### config.mk
export PLATFORM = ihp-sg13g2
export DESIGN_NAME = int_ctrl_flat
export DESIGN_NICKNAME = d
export VERILOG_FILES = /design/src/rtl/int_ctrl_if.sv /design/src/rtl/int_ctrl.sv /design/src/flat_wrapper.sv
export SDC_FILE = /design/constraint.sdc
export NUM_CORES = 1
export LEC_CHECK = 0
export ABC_CLOCK_PERIOD_IN_PS = 1270
export BUFFER_PORTS_ARGS = -buffer_cell sg13g2_buf_2
export CAP_MARGIN = 20
export CORE_ASPECT_RATIO = 0.8
export CORE_UTILIZATION = 50
export DETAILED_ROUTE_END_ITERATION = 16
export GPL_ROUTABILITY_DRIVEN = 0
export MAX_ROUTING_LAYER = Metal4
export PLACE_DENSITY = 0.77
export SYNTH_ARGS = -nofsm -noshare
export SYNTH_HDL_FRONTEND = slang
export SYNTH_SLANG_ARGS = --single-unit
### constraint.sdc
create_clock -name clk -period 1.27 [get_ports clk]
set_input_delay 0.127 -clock clk [delete_from_list [all_inputs] [get_ports clk]]
set_output_delay 0.127 -clock clk [all_outputs]
set_load 0.01 [all_outputs]
### src/rtl/int_ctrl_if.sv
// ---------------------------------------------------------------------------
// int_ctrl_if
// CPU IO bus bundle used to reach the interrupt controller's registers.
//
// Signals
//   io_rd     CPU read strobe, one cycle wide
//   io_wr     CPU write strobe, one cycle wide
//   io_addr   16-bit IO address; bits 12..8 are one-hot register selects
//   io_wdata  16-bit write data
//   io_rdata  16-bit read data, combinational from the slave
//
// Modports
//   master    the CPU side (drives strobes, address and write data)
//   slave     the interrupt controller (returns read data)
// ---------------------------------------------------------------------------
interface int_ctrl_if;
  logic        io_rd;
  logic        io_wr;
  logic [15:0] io_addr;
  logic [15:0] io_wdata;
  logic [15:0] io_rdata;

  modport master (
    output io_rd,
    output io_wr,
    output io_addr,
    output io_wdata,
    input  io_rdata
  );

  modport slave (
    input  io_rd,
    input  io_wr,
    input  io_addr,
    input  io_wdata,
    output io_rdata
  );
endinterface

### src/rtl/int_ctrl.sv
// ---------------------------------------------------------------------------
// int_ctrl
// Eight-source interrupt controller: seven edge-triggered external lines plus
// a down-counting Timer1. Events latch into a sticky PEND register
// (write-1-to-clear), are gated by MASK and presented to the CPU as int_rqst.
//
// Ports
//   clk       system clock, all state updates on its rising edge
//   resetq    asynchronous active-low reset
//   bus       CPU IO bus (int_ctrl_if.slave)
//   ext_irq   7 asynchronous external interrupt lines (bit n -> INT_n)
//   int_rqst  8-bit request vector; bit 7 = Timer1, bits 6..0 = ext lines
//
// Register map (address bits are one-hot selects; several may be set at once)
//   io_addr[8]   PEND    8 bits, sticky, write-1-to-clear
//   io_addr[9]   MASK    8 bits, read/write
//   io_addr[10]  RELOAD  16 bits, read/write
//   io_addr[11]  COUNT   16 bits, read/write
//   io_addr[12]  TCTRL   bit 0 = timer enable, bits 15..1 read as 0
// ---------------------------------------------------------------------------
module int_ctrl (
  input  logic             clk,
  input  logic             resetq,
  int_ctrl_if.slave        bus,
  input  logic [6:0]       ext_irq,
  output logic [7:0]       int_rqst
);

  logic [7:0]  r_pend;
  logic [7:0]  r_mask;
  logic [15:0] r_reload;
  logic [15:0] r_count;
  logic        r_tctrl;

  logic [6:0]  r_sync1;
  logic [6:0]  r_sync2;
  logic [6:0]  r_hist;

  logic        w_selPend;
  logic        w_selMask;
  logic        w_selReload;
  logic        w_selCount;
  logic        w_selTctrl;

  logic        w_wrPend;
  logic        w_wrMask;
  logic        w_wrReload;
  logic        w_wrCount;
  logic        w_wrTctrl;

  logic [6:0]  w_extEdge;
  logic        w_timerEvent;
  logic [7:0]  w_pendSet;
  logic [7:0]  w_pendClr;

  // Reads are ungated by io_rd and only a handful of address bits decode,
  // so these inputs are intentionally left unused.
  logic        w_unused;
  assign w_unused = &{1'b0, bus.io_rd, bus.io_addr[15:13], bus.io_addr[7:0],
                      bus.io_wdata[15:8] & {8{1'b0}}};

  assign w_selPend   = bus.io_addr[8];
  assign w_selMask   = bus.io_addr[9];
  assign w_selReload = bus.io_addr[10];
  assign w_selCount  = bus.io_addr[11];
  assign w_selTctrl  = bus.io_addr[12];

  assign w_wrPend    = bus.io_wr & w_selPend;
  assign w_wrMask    = bus.io_wr & w_selMask;
  assign w_wrReload  = bus.io_wr & w_selReload;
  assign w_wrCount   = bus.io_wr & w_selCount;
  assign w_wrTctrl   = bus.io_wr & w_selTctrl;

  // Rising edge only: synchronised level is high but was low last cycle.
  assign w_extEdge = r_sync2 & ~r_hist;

  // A CPU write to COUNT suppresses the wrap event in that cycle.
  assign w_timerEvent = r_tctrl & (r_count == 16'd0) & ~w_wrCount;

  assign w_pendSet = {w_timerEvent, w_extEdge};
  assign w_pendClr = w_wrPend ? bus.io_wdata[7:0] : 8'h00;

  // Read mux: OR of every selected register, zero when nothing is selected.
  always_comb begin
    bus.io_rdata = 16'h0000;
    if (w_selPend)   bus.io_rdata = bus.io_rdata | {8'h00, r_pend};
    if (w_selMask)   bus.io_rdata = bus.io_rdata | {8'h00, r_mask};
    if (w_selReload) bus.io_rdata = bus.io_rdata | r_reload;
    if (w_selCount)  bus.io_rdata = bus.io_rdata | r_count;
    if (w_selTctrl)  bus.io_rdata = bus.io_rdata | {15'h0000, r_tctrl};
  end

  // Two-flop synchroniser plus a history flop per external line. History
  // resets to 0, so a line already high when reset lifts gives one event.
  always_ff @(posedge clk or negedge resetq) begin
    if (!resetq) begin
      r_sync1 <= '0;
      r_sync2 <= '0;
      r_hist  <= '0;
    end else begin
      r_sync1 <= ext_irq;
      r_sync2 <= r_sync1;
      r_hist  <= r_sync2;
    end
  end

  // Sticky pending bits; set is OR-ed in after the clear so a same-cycle
  // event beats a write-1-to-clear.
  always_ff @(posedge clk or negedge resetq) begin
    if (!resetq) begin
      r_pend <= '0;
    end else begin
      r_pend <= (r_pend & ~w_pendClr) | w_pendSet;
    end
  end

  always_ff @(posedge clk or negedge resetq) begin
    if (!resetq) begin
      r_mask   <= '0;
      r_reload <= '0;
      r_tctrl  <= 1'b0;
    end else begin
      if (w_wrMask)   r_mask   <= bus.io_wdata[7:0];
      if (w_wrReload) r_reload <= bus.io_wdata;
      if (w_wrTctrl)  r_tctrl  <= bus.io_wdata[0];
    end
  end

  // Timer1: a CPU write wins, otherwise count down and reload on zero.
  // RELOAD is only sampled at the wrap, so writing it mid-count is deferred.
  always_ff @(posedge clk or negedge resetq) begin
    if (!resetq) begin
      r_count <= '0;
    end else if (w_wrCount) begin
      r_count <= bus.io_wdata;
    end else if (r_tctrl) begin
      if (r_count == 16'd0) r_count <= r_reload;
      else                  r_count <= r_count - 16'd1;
    end
  end

  // Both operands are registers, so no io_* input reaches int_rqst.
  assign int_rqst = r_pend & r_mask;

endmodule

### src/flat_wrapper.sv
// flat-port wrapper written by rule: the top's interface ports become plain ports
module int_ctrl_flat 
  (clk, resetq, ext_irq, int_rqst, bus_io_rd, bus_io_wr, bus_io_addr, bus_io_wdata, bus_io_rdata);
  int_ctrl_if bus_i ();
  input  logic clk;
  input  logic resetq;
  input  logic [6:0] ext_irq;
  output logic [7:0] int_rqst;
  input wire logic [$bits(bus_i.io_rd)-1:0] bus_io_rd;
  input wire logic [$bits(bus_i.io_wr)-1:0] bus_io_wr;
  input wire logic [$bits(bus_i.io_addr)-1:0] bus_io_addr;
  input wire logic [$bits(bus_i.io_wdata)-1:0] bus_io_wdata;
  output wire logic [$bits(bus_i.io_rdata)-1:0] bus_io_rdata;
  assign bus_i.io_rd = bus_io_rd;
  assign bus_i.io_wr = bus_io_wr;
  assign bus_i.io_addr = bus_io_addr;
  assign bus_i.io_wdata = bus_io_wdata;
  assign bus_io_rdata = bus_i.io_rdata;
  int_ctrl u_core (.clk(clk), .resetq(resetq), .bus(bus_i), .ext_irq(ext_irq), .int_rqst(int_rqst));
endmodule
==> flow_summary.json, run 1 <==
{
  "via_per_inst": 5.96,
  "cts_tree": "built",
  "ys.flop_type": "dfrbpq_1",
  "cp_cell_sequence": "nor4_2 > and2_1 > nand4_1 > buf_4 > buf_1 > nor2_1 > o21ai_1",
  "die_w_um": 156,
  "start_kind": "flip-flop",
  "io_pins": 67,
  "p_seq_share_pct": 59.2,
  "p_int_mw": 4.61,
  "clockPowerShare_pct": 27.4,
  "start_util_pct": 51.4,
  "grt_usage_pct": 10.9,
  "violations": "fanout limit",
  "clk_latency_ns": 0.34,
  "status": "finished with violations",
  "syn-cell-area_um2": 5820,
  "synth_top_area_cell": "dfrbpq_1",
  "hp-class": "input port to flip-flop",
  "n_tap_cell": 0,
  "cts_setup_buffers": 0,
  "synth_nets": 370,
  "drv_slew": 0,
  "cts_sinks": 70,
  "power.total_mw": 5.78,
  "clock.fmax_mhz": 865,
  "p_sw_mw": 1.16,
  "areaGrowthSynthToFinish_pct": 25.2,
  "irDropWorstVdd_uv": 8810,
  "p_per_area_nw_per_um2": 792,
  "wirelength_mm": 11.3,
  "gr-max-usage-layer": "Metal2",
  "fin_tns_setup_ns": 0,
  "fin_crit_sh_pct": 91.0,
  "grt_max_degree": 17,
  "drv_fanout": 1,
  "wire_per_inst_um": 24.5,
  "regArea_um2": 3430,
  "rows": 25,
  "die_area_um2": 20500,
  "grt_pass1_vias": 2943,
  "syn_inst": 327,
  "cts-root-buf": "buf_4",
  "cap_violations": 0,
  "die_h_um": 132,
  "skew_ns": 0.00539,
  "postRouteAntennaNets": 0,
  "worstMarginPinSlew_ns": 0.288,
  "final_cells": 460,
  "layout_common_cells": "70 x dfrbpq_1, 62 x o21ai_1, 62 x buf_2",
  "crit_path_max_fanout": 7,
  "vias": 2743,
  "required_ns": 1.49,
  "antenna_cells": 0,
  "coreArea_um2": 11300,
  "final_common_cell": "dfrbpq_1",
  "multi_input_area_um2": 2100,
  "synth.top_cells.by_area": "dfrbpq_1 59%, o21ai_1 9.7%, nand2_1 5.0%",
  "min_period_ns": 1.16,
  "htree_levels": 4,
  "path_delay_family": "simple AND/OR/NAND/NOR gates",
  "dr.pass1.iters": 4,
  "n_fill_cell": 571,
  "ys_seq_elements": 70,
  "switching_share_pct": 20.2,
  "clockBufferDepth": 2,
  "clkSlewWorstSetupHoldPaths_ns": 0.03,
  "cts_made_buffers": 17,
  "use_metal2_pct": 19.4,
  "slew_headroom_pct": 88.5,
  "drtIter0Drc": 156,
  "rsz0062_at_grt": "no",
  "port_buffers": 54,
  "syn_avg_cell_area_um2": 17.8,
  "cp.buffers_inverters": 2,
  "antenna_found_initial": 0,
  "grtUsagemetal4_pct": 0,
  "grt_use_metal3_pct": 12.8,
  "drive_gt1_share_pct": 17.8,
  "cp.arrival_ns": 1.37,
  "grt_pass1_wl_mm": 18.3,
  "crit_slowest_cell": "dfrbpq_1",
  "slowest_delay_ns": 0.22,
  "finalHoldViolCount": 0,
  "yosys_warnings": 1,
  "synth_top_area_share_pct": 58.9,
  "dp_cells": 413,
  "ys_types": 27,
  "whs_ns": 0.0124,
  "pwr-share-comb_pct": 13.4,
  "finalNetCount": 495,
  "grt.overflow.total": 0,
  "leakage_nw": 303,
  "end_kind": "flip-flop",
  "fin_util_pct": 64.3,
  "dp_hpwl_mm": 8.57,
  "yosysSeqAreaShare_pct": 58.9,
  "drc": 0,
  "setup_viol": 0,
  "critical_path_class": "flip-flop to flip-flop"
}
## per-layer routing
metal	routed length (um)	vias to the layer above	share of wire [%]
Metal1	-	1453	-
Metal2	5930	1231	53
Metal3	5070	59	45
Metal4	249	0	2.2
Metal5	0	-	0
## cells in the mapped netlist, types with 6 or more instances
cell,n
mux2_1,8
and2_1,10
dfrbpq_1,70
nand2_1,40
inv_1,26
a22oi_1,25
xnor2_1,6
a21oi_1,7
a21o_1,9
nor2_1,15
o21ai_1,62
nand3_1,13
nor3_1,6
buf_1,12
## worst paths after layout
| kind | slack (ns) | cells after the start | startpoint | to |
|---|---|---|---|---|
| worst min register to register | 0.19 | 0 | u_core.r_sync1[5] | u_core.r_sync2[5] |
| worst max register to register | 0.11 | 7 | u_core.r_count[3] | u_core.r_count[5] |
| min in group asynchronous | 0.04 | 1 | resetq | u_core.r_sync1[2] |
| worst min-delay path | 0.01 | 3 | bus_io_wdata[1] | u_core.r_count[1] |
| max in group asynchronous | 0.82 | 3 | resetq | u_core.r_count[2] |
| worst max-delay path | 0.11 | 7 | u_core.r_count[3] | u_core.r_count[5] |
## worst reg2reg max path: stages (launching register included)
cell      delay [ns]
dfrbpq_1        0.22
nor4_2          0.16
and2_1          0.14
nand4_1         0.12
buf_4           0.13
buf_1           0.10
nor2_1          0.08
o21ai_1         0.07
## flip-flops by register name (all words and copies together), names as in the netlist
signal	count
u_core.r_sync1	7
u_core.r_mask	8
u_core.r_count	16
u_core.r_reload	16
u_core.r_hist	7
u_core.r_tctrl	1
u_core.r_pend	8
u_core.r_sync2	7
## layout make-up
class                           count  area share [%]
Clock inverter                     10           0.746
Sequential cell                    70            47.0
Inverter                           26            1.94
Clock buffer                       17            5.37
Multi-Input combinational cell    216            28.8
Timing Repair Buffer              121            16.2
## cell families (layout without fill, tap and decap cells)
family	Yosys count	in the layout	synth area share (%)
AND/OR/NAND/NOR	98	98	14.4
buffers and inverters	41	174	5.11
XOR/XNOR	7	7	1.74
AO/OA/AOI/OAI	103	103	17.4
flip-flops	70	70	58.9
multiplexers	8	8	2.49
## power by group through the flow
stage          registers (mW)  clock network (mW)  logic [mW]
2_1_floorplan            3.42                   0       0.421
3_3_place_gp             3.44                   0       0.708
3_5_place_dp             3.45                   0       0.734
4_1_cts                  3.42                1.61       0.774
5_1_grt                  3.44                1.70       0.866
6_report                 3.42                1.58       0.775
## what timing repair did
action | 4_1_cts | 5_1_grt
hold endpoints to repair | 22 | 1
resized for setup | 0 | 2
hold buffers | 19 | 1
endpoints found under the setup margin | 0 | 2
## per-stage QoR
step           setup slack [ns]  area, um^2
6_report                  0.115        7290
5_1_grt                  0.0145        7290
3_5_place_dp              0.129        6510
2_1_floorplan            0.0601        5820
3_3_place_gp              0.156        6510
4_1_cts                   0.108        7270
Note: power is estimated with default switching activity, not from simulation.
==> inputs of run 2 (changes only) <==
HOLD_SLACK_MARGIN = 0.03   (was unset)
PLACE_DENSITY = 0.78   (was 0.77)
==> flow_summary.json, run 2 (synthesis results as in run 1) <==
{
  "status": "finished with violations",
  "violations": "fanout limit",
  "min_period_ns": 1.14,
  "p_seq_share_pct": 59.5,
  "reg_top3": "u_core.r_count x16, u_core.r_reload x16",
  "wl_metal2_mm": 5.93,
  "via_per_inst": 5.92,
  "fin_crit_sh_pct": 90.1,
  "start_kind": "flip-flop",
  "die_area_um2": 20500,
  "critical_path_class": "flip-flop to flip-flop",
  "drtIter0Drc": 139,
  "cp_cell_sequence": "nor4_2 > and2_1 > nand4_1 > buf_4 > buf_1 > nor2_1 > o21ai_1",
  "grt.overflow.total": 0,
  "die_h_um": 132,
  "dr.pass1.iters": 4,
  "skew_ns": 0.00588,
  "coreArea_um2": 11300,
  "required_ns": 1.48,
  "cts_tree": "built",
  "hp-class": "input port to flip-flop",
  "pwr-share-comb_pct": 13.3,
  "htree_levels": 4,
  "end_kind": "flip-flop",
  "cts-root-buf": "buf_4",
  "fin_util_pct": 64.8,
  "rows": 25,
  "cap_violations": 0,
  "clock.fmax_mhz": 874,
  "layout_common_cells": "69 x dfrbpq_1, 62 x o21ai_1, 60 x buf_2",
  "slowest_delay_ns": 0.21,
  "drc": 0,
  "clkSlewWorstSetupHoldPaths_ns": 0.03,
  "irDropWorstVdd_uv": 10000,
  "clk_latency_ns": 0.33,
  "drv_slew": 0,
  "p_int_mw": 4.61,
  "route.metal4.wl_um": 227,
  "postRouteAntennaNets": 0,
  "areaGrowthSynthToFinish_pct": 26.1,
  "grt_pass1_vias": 2969,
  "n_tap_cell": 0,
  "cts_sinks": 70,
  "dp_hpwl_mm": 8.21,
  "port_buffers": 54,
  "grt_max_degree": 17,
  "p_per_area_nw_per_um2": 785,
  "start_util_pct": 51.4,
  "clockPowerShare_pct": 27.2,
  "grt_usage_pct": 10.8,
  "whs_ns": 0.0638,
  "clockBufferDepth": 2,
  "setup_viol": 0,
  "worstMarginPinSlew_ns": 0.312,
  "switching_share_pct": 19.9,
  "finalHoldViolCount": 0,
  "crit_path_max_fanout": 7,
  "grt_pass1_wl_mm": 18.3,
  "die_w_um": 156,
  "antenna_found_initial": 0,
  "antenna_cells": 0,
  "slew_headroom_pct": 87.5,
  "vias": 2729,
  "leakage_nw": 306,
  "drive_gt1_share_pct": 17.6,
  "cp.arrival_ns": 1.35,
  "crit_slowest_cell": "nor4_2",
  "cts_made_buffers": 17,
  "wire_per_inst_um": 24.0,
  "wirelength_mm": 11.0,
  "p_sw_mw": 1.15,
  "final_common_cell": "dfrbpq_1",
  "io_pins": 67,
  "n_fill_cell": 555,
  "drv_fanout": 1,
  "finalNetCount": 496,
  "dr_wl_metal3_mm": 4.89
}
run 2: changes by cell type in the layout (fill, tap and decap cells not counted):
cell,delta
dfrbpq_1,-1
buf_1,-2
buf_2,-2
dfrbpq_2,+1
dlygate4sd3_1,+5
run 2: metrics by stage:
stage | power (mW) | instance area [um^2] | cells | TNS, ns | worst slack, ns
global route | 6.02 | 7340 | 461 | -0.0222 | -0.0129
CTS | 5.79 | 7330 | 460 | 0 | 0.102
global placement | 4.14 | 6470 | 408 | 0 | 0.149
finish | 5.76 | 7340 | 461 | 0 | 0.126
floorplan | 3.84 | 5820 | 327 | 0 | 0.0601
detailed placement | 4.16 | 6470 | 408 | 0 | 0.112
run 2: final timing paths:
| path | depth (start not counted) | slack [ns] | from | end |
|---|---|---|---|---|
| setup reg to reg | 7 | 0.13 | u_core.r_count[1] | u_core.r_count[6] |
| min in group asynchronous | 2 | 0.40 | resetq | u_core.r_sync1[6] |
| max in group asynchronous | 4 | 0.42 | resetq | u_core.r_reload[11] |
| setup / recovery | 7 | 0.13 | u_core.r_count[1] | u_core.r_count[6] |
| hold / removal | 3 | 0.06 | bus_io_wdata[0] | u_core.r_tctrl |
| hold reg to reg | 0 | 0.19 | u_core.r_sync1[3] | u_core.r_sync2[3] |
run 2: power by group through the flow:
| stage | Combinational [mW] | Sequential (mW) | Clock (mW) |
|---|---|---|---|
| after floorplan | 0.421 | 3.42 | 0 |
| after global placement | 0.695 | 3.44 | 0 |
| after detailed placement | 0.712 | 3.45 | 0 |
| after CTS | 0.766 | 3.42 | 1.60 |
| after global routing | 0.856 | 3.46 | 1.70 |
| final | 0.767 | 3.43 | 1.57 |
run 2: routing by layer:
layer   share of wire, %  vias to the layer above  GRT usage (%)
Metal3                44                       59           12.8
Metal5                 0                        -              -
Metal4               2.1                        0         0.0441
Metal1                 -                     1456              -
Metal2                54                     1214           19.1
run 2: cell type report:
class | instances | area (um^2) | area share (%)
Clock inverter | 10 | 54.4 | 0.741
Sequential cell | 70 | 3430 | 46.7
Timing Repair Buffer | 122 | 1230 | 16.7
Inverter | 26 | 142 | 1.93
Clock buffer | 17 | 392 | 5.34
Multi-Input combinational cell | 216 | 2100 | 28.6
run 2: repair_timing:
| action | in CTS | in global routing |
|---|---|---|
| endpoints found under the hold margin | 47 | 0 |
| hold buffers | 25 | 0 |
| endpoints found under the setup margin | 0 | 10 |
| setup buffers | 0 | 1 |
| resized for setup | 0 | 3 |
run 2: worst max-delay path, delay by kind of cell, from the launching register on:
family                 cells  cell delay [ns]
DFF                        1             0.19
and+or+nand+nor            4             0.54
AOI/OAI and AO/OA          1             0.06
buffers and inverters      2             0.23
==> inputs of run 3 (changes only) <==
SETUP_SLACK_MARGIN = 0.5   (was unset)
==> flow_summary.json, run 3 (synthesis results as in run 1) <==
{
  "critical_path_class": "flip-flop to flip-flop",
  "worstSetupEndpoint": "u_core.r_count[2]",
  "p_seq_share_pct": 57.9,
  "layout_common_cells": "71 x buf_2, 62 x o21ai_1, 53 x buf_1",
  "violations": "fanout limit",
  "cts-root-buf": "buf_4",
  "slowest_delay_ns": 0.19,
  "stdcell_area_um2": 7780,
  "min_period_ns": 1.19,
  "cp.arrival_ns": 1.39,
  "power.total_mw": 5.99,
  "grt_pass1_wl_mm": 19.1,
  "drive_gt1_share_pct": 28.5,
  "start_kind": "flip-flop",
  "die_w_um": 156,
  "cap_violations": 0,
  "regArea_um2": 3490,
  "cts_tree": "built",
  "rrSetupSlack_ns": 0.08,
  "port_buffers": 54,
  "clk_latency_ns": 0.33,
  "finalHoldViolCount": 0,
  "htree_levels": 4,
  "cts_sinks": 70,
  "r2r_end": "u_core.r_count[2]",
  "p_sw_mw": 1.22,
  "startpoint": "u_core.r_count[7]",
  "switching_share_pct": 20.4,
  "dp_hpwl_mm": 8.36,
  "rows": 25,
  "dr_wl_metal3_mm": 5.15,
  "clockBufferDepth": 2,
  "drv_fanout": 1,
  "p_per_area_nw_per_um2": 770,
  "reg_top3": "u_core.r_count x16, u_core.r_reload x16",
  "placed_cell_area_um2": 6460,
  "skew_ns": 0.00379,
  "n_tap_cell": 0,
  "grt.overflow.total": 0,
  "p_int_mw": 4.77,
  "wl_metal2_mm": 6.36,
  "die_area_um2": 20500,
  "drv_slew": 0,
  "status": "finished with violations",
  "fin_crit_sh_pct": 93.7,
  "clkSlewWorstSetupHoldPaths_ns": 0.04,
  "whs_ns": 0.0701,
  "cp_cell_sequence": "nor4_2 > and2_2 > nand4_1 > buf_2 > buf_4 > o21ai_1 > nand3_1",
  "leakage_nw": 285,
  "die_h_um": 132,
  "end_kind": "flip-flop",
  "worstMarginPinSlew_ns": 0.308,
  "final_common_cell": "buf_2",
  "setup_viol": 0,
  "wirelength_mm": 12.1,
  "cts_made_buffers": 17,
  "fin_util_pct": 68.6,
  "crit_slowest_cell": "dfrbpq_2",
  "grt_usage_pct": 11.3,
  "grt_pass1_vias": 3034,
  "rr_worst_depth": 7,
  "antenna_cells": 0,
  "r2r-start": "u_core.r_count[7]",
  "irDropWorstVdd_uv": 13300,
  "grt_max_degree": 17,
  "clockPowerShare_pct": 26.5,
  "start_util_pct": 51.4,
  "slew_headroom_pct": 87.7,
  "via_per_inst": 6.03,
  "postRouteAntennaNets": 0,
  "vias": 2978,
  "io_pins": 67,
  "pwr-share-comb_pct": 15.6,
  "required_ns": 1.47,
  "worst_slack_ns": 0.0804,
  "crit_path_max_fanout": 8,
  "wire_per_inst_um": 24.6,
  "antenna_found_initial": 0,
  "multi_input_area_um2": 2130,
  "pre_cts_ws_ns": 0.0510,
  "dr.pass1.iters": 4,
  "finalNetCount": 529,
  "drtIter0Drc": 209,
  "areaGrowthSynthToFinish_pct": 33.6,
  "hp-class": "input port to flip-flop",
  "n_fill_cell": 517,
  "coreArea_um2": 11300,
  "route.metal4.wl_um": 616,
  "top_layer": "Metal4",
  "clock.fmax_mhz": 841,
  "drc": 0,
  "rsz0062_at_grt": "yes"
}
run 3: cell type report:
type / instances / share of cell area, %
multi-input combinational: 216 / 27.4
inverter: 26 / 1.82
clock inverter: 10 / 0.699
sequential: 70 / 44.9
timing repair buffer: 155 / 20.2
clock buffer: 17 / 5.04
run 3: critical path, delay by kind of cell (launching register included):
kind | cells | cell delay [ns]
AOI/OAI and AO/OA | 1 | 0.09
buffers and inverters | 2 | 0.22
DFF | 1 | 0.19
and+or+nand+nor | 4 | 0.55
run 3: worst min path at each step:
stage / to / from / slack (ns) / cells after the start
final: u_core.r_tctrl / bus_io_wdata[0] / 0.07 / 3
after global routing: u_core.r_reload[7] / bus_io_addr[10] / 0.05 / 3
after CTS: u_core.r_reload[7] / bus_io_addr[10] / 0.05 / 3
after detailed placement: u_core.r_sync2[5] / u_core.r_sync1[5] / 0.18 / 0
after global placement: u_core.r_sync2[5] / u_core.r_sync1[5] / 0.18 / 0
after floorplan: u_core.r_sync1[0] / ext_irq[0] / 0.16 / 0
run 3: repair_timing:
action / in CTS / in global routing
pin swaps: 19 / 19
hold endpoints to repair: 46 / 0
gates resized for setup: 41 / 26
hold buffers: 25 / 0
setup buffers: 24 / 13
setup endpoints to repair: 41 / 41
run 3: routing by layer:
metal   global-route usage (%)  vias to the layer above
Metal1                       -                     1515
Metal2                    20.8                     1351
Metal3                    12.6                      112
Metal4                  0.0661                        0
Metal5                       -                        -
run 3: power groups by stage:
stage	clock, mW	combinational, mW	sequential (mW)
3_5_place_dp	0	0.712	3.45
3_3_place_gp	0	0.691	3.45
6_report	1.59	0.937	3.47
2_1_floorplan	0	0.422	3.42
5_1_grt	1.70	1.03	3.49
4_1_cts	1.60	0.842	3.45
run 3: metrics by stage:
| stage | instances | setup TNS, ns |
|---|---|---|
| after floorplan | 327 | 0 |
| after global placement | 405 | 0 |
| after detailed placement | 405 | 0 |
| after CTS | 481 | 0 |
| after global routing | 494 | -0.0111 |
| final | 494 | 0 |
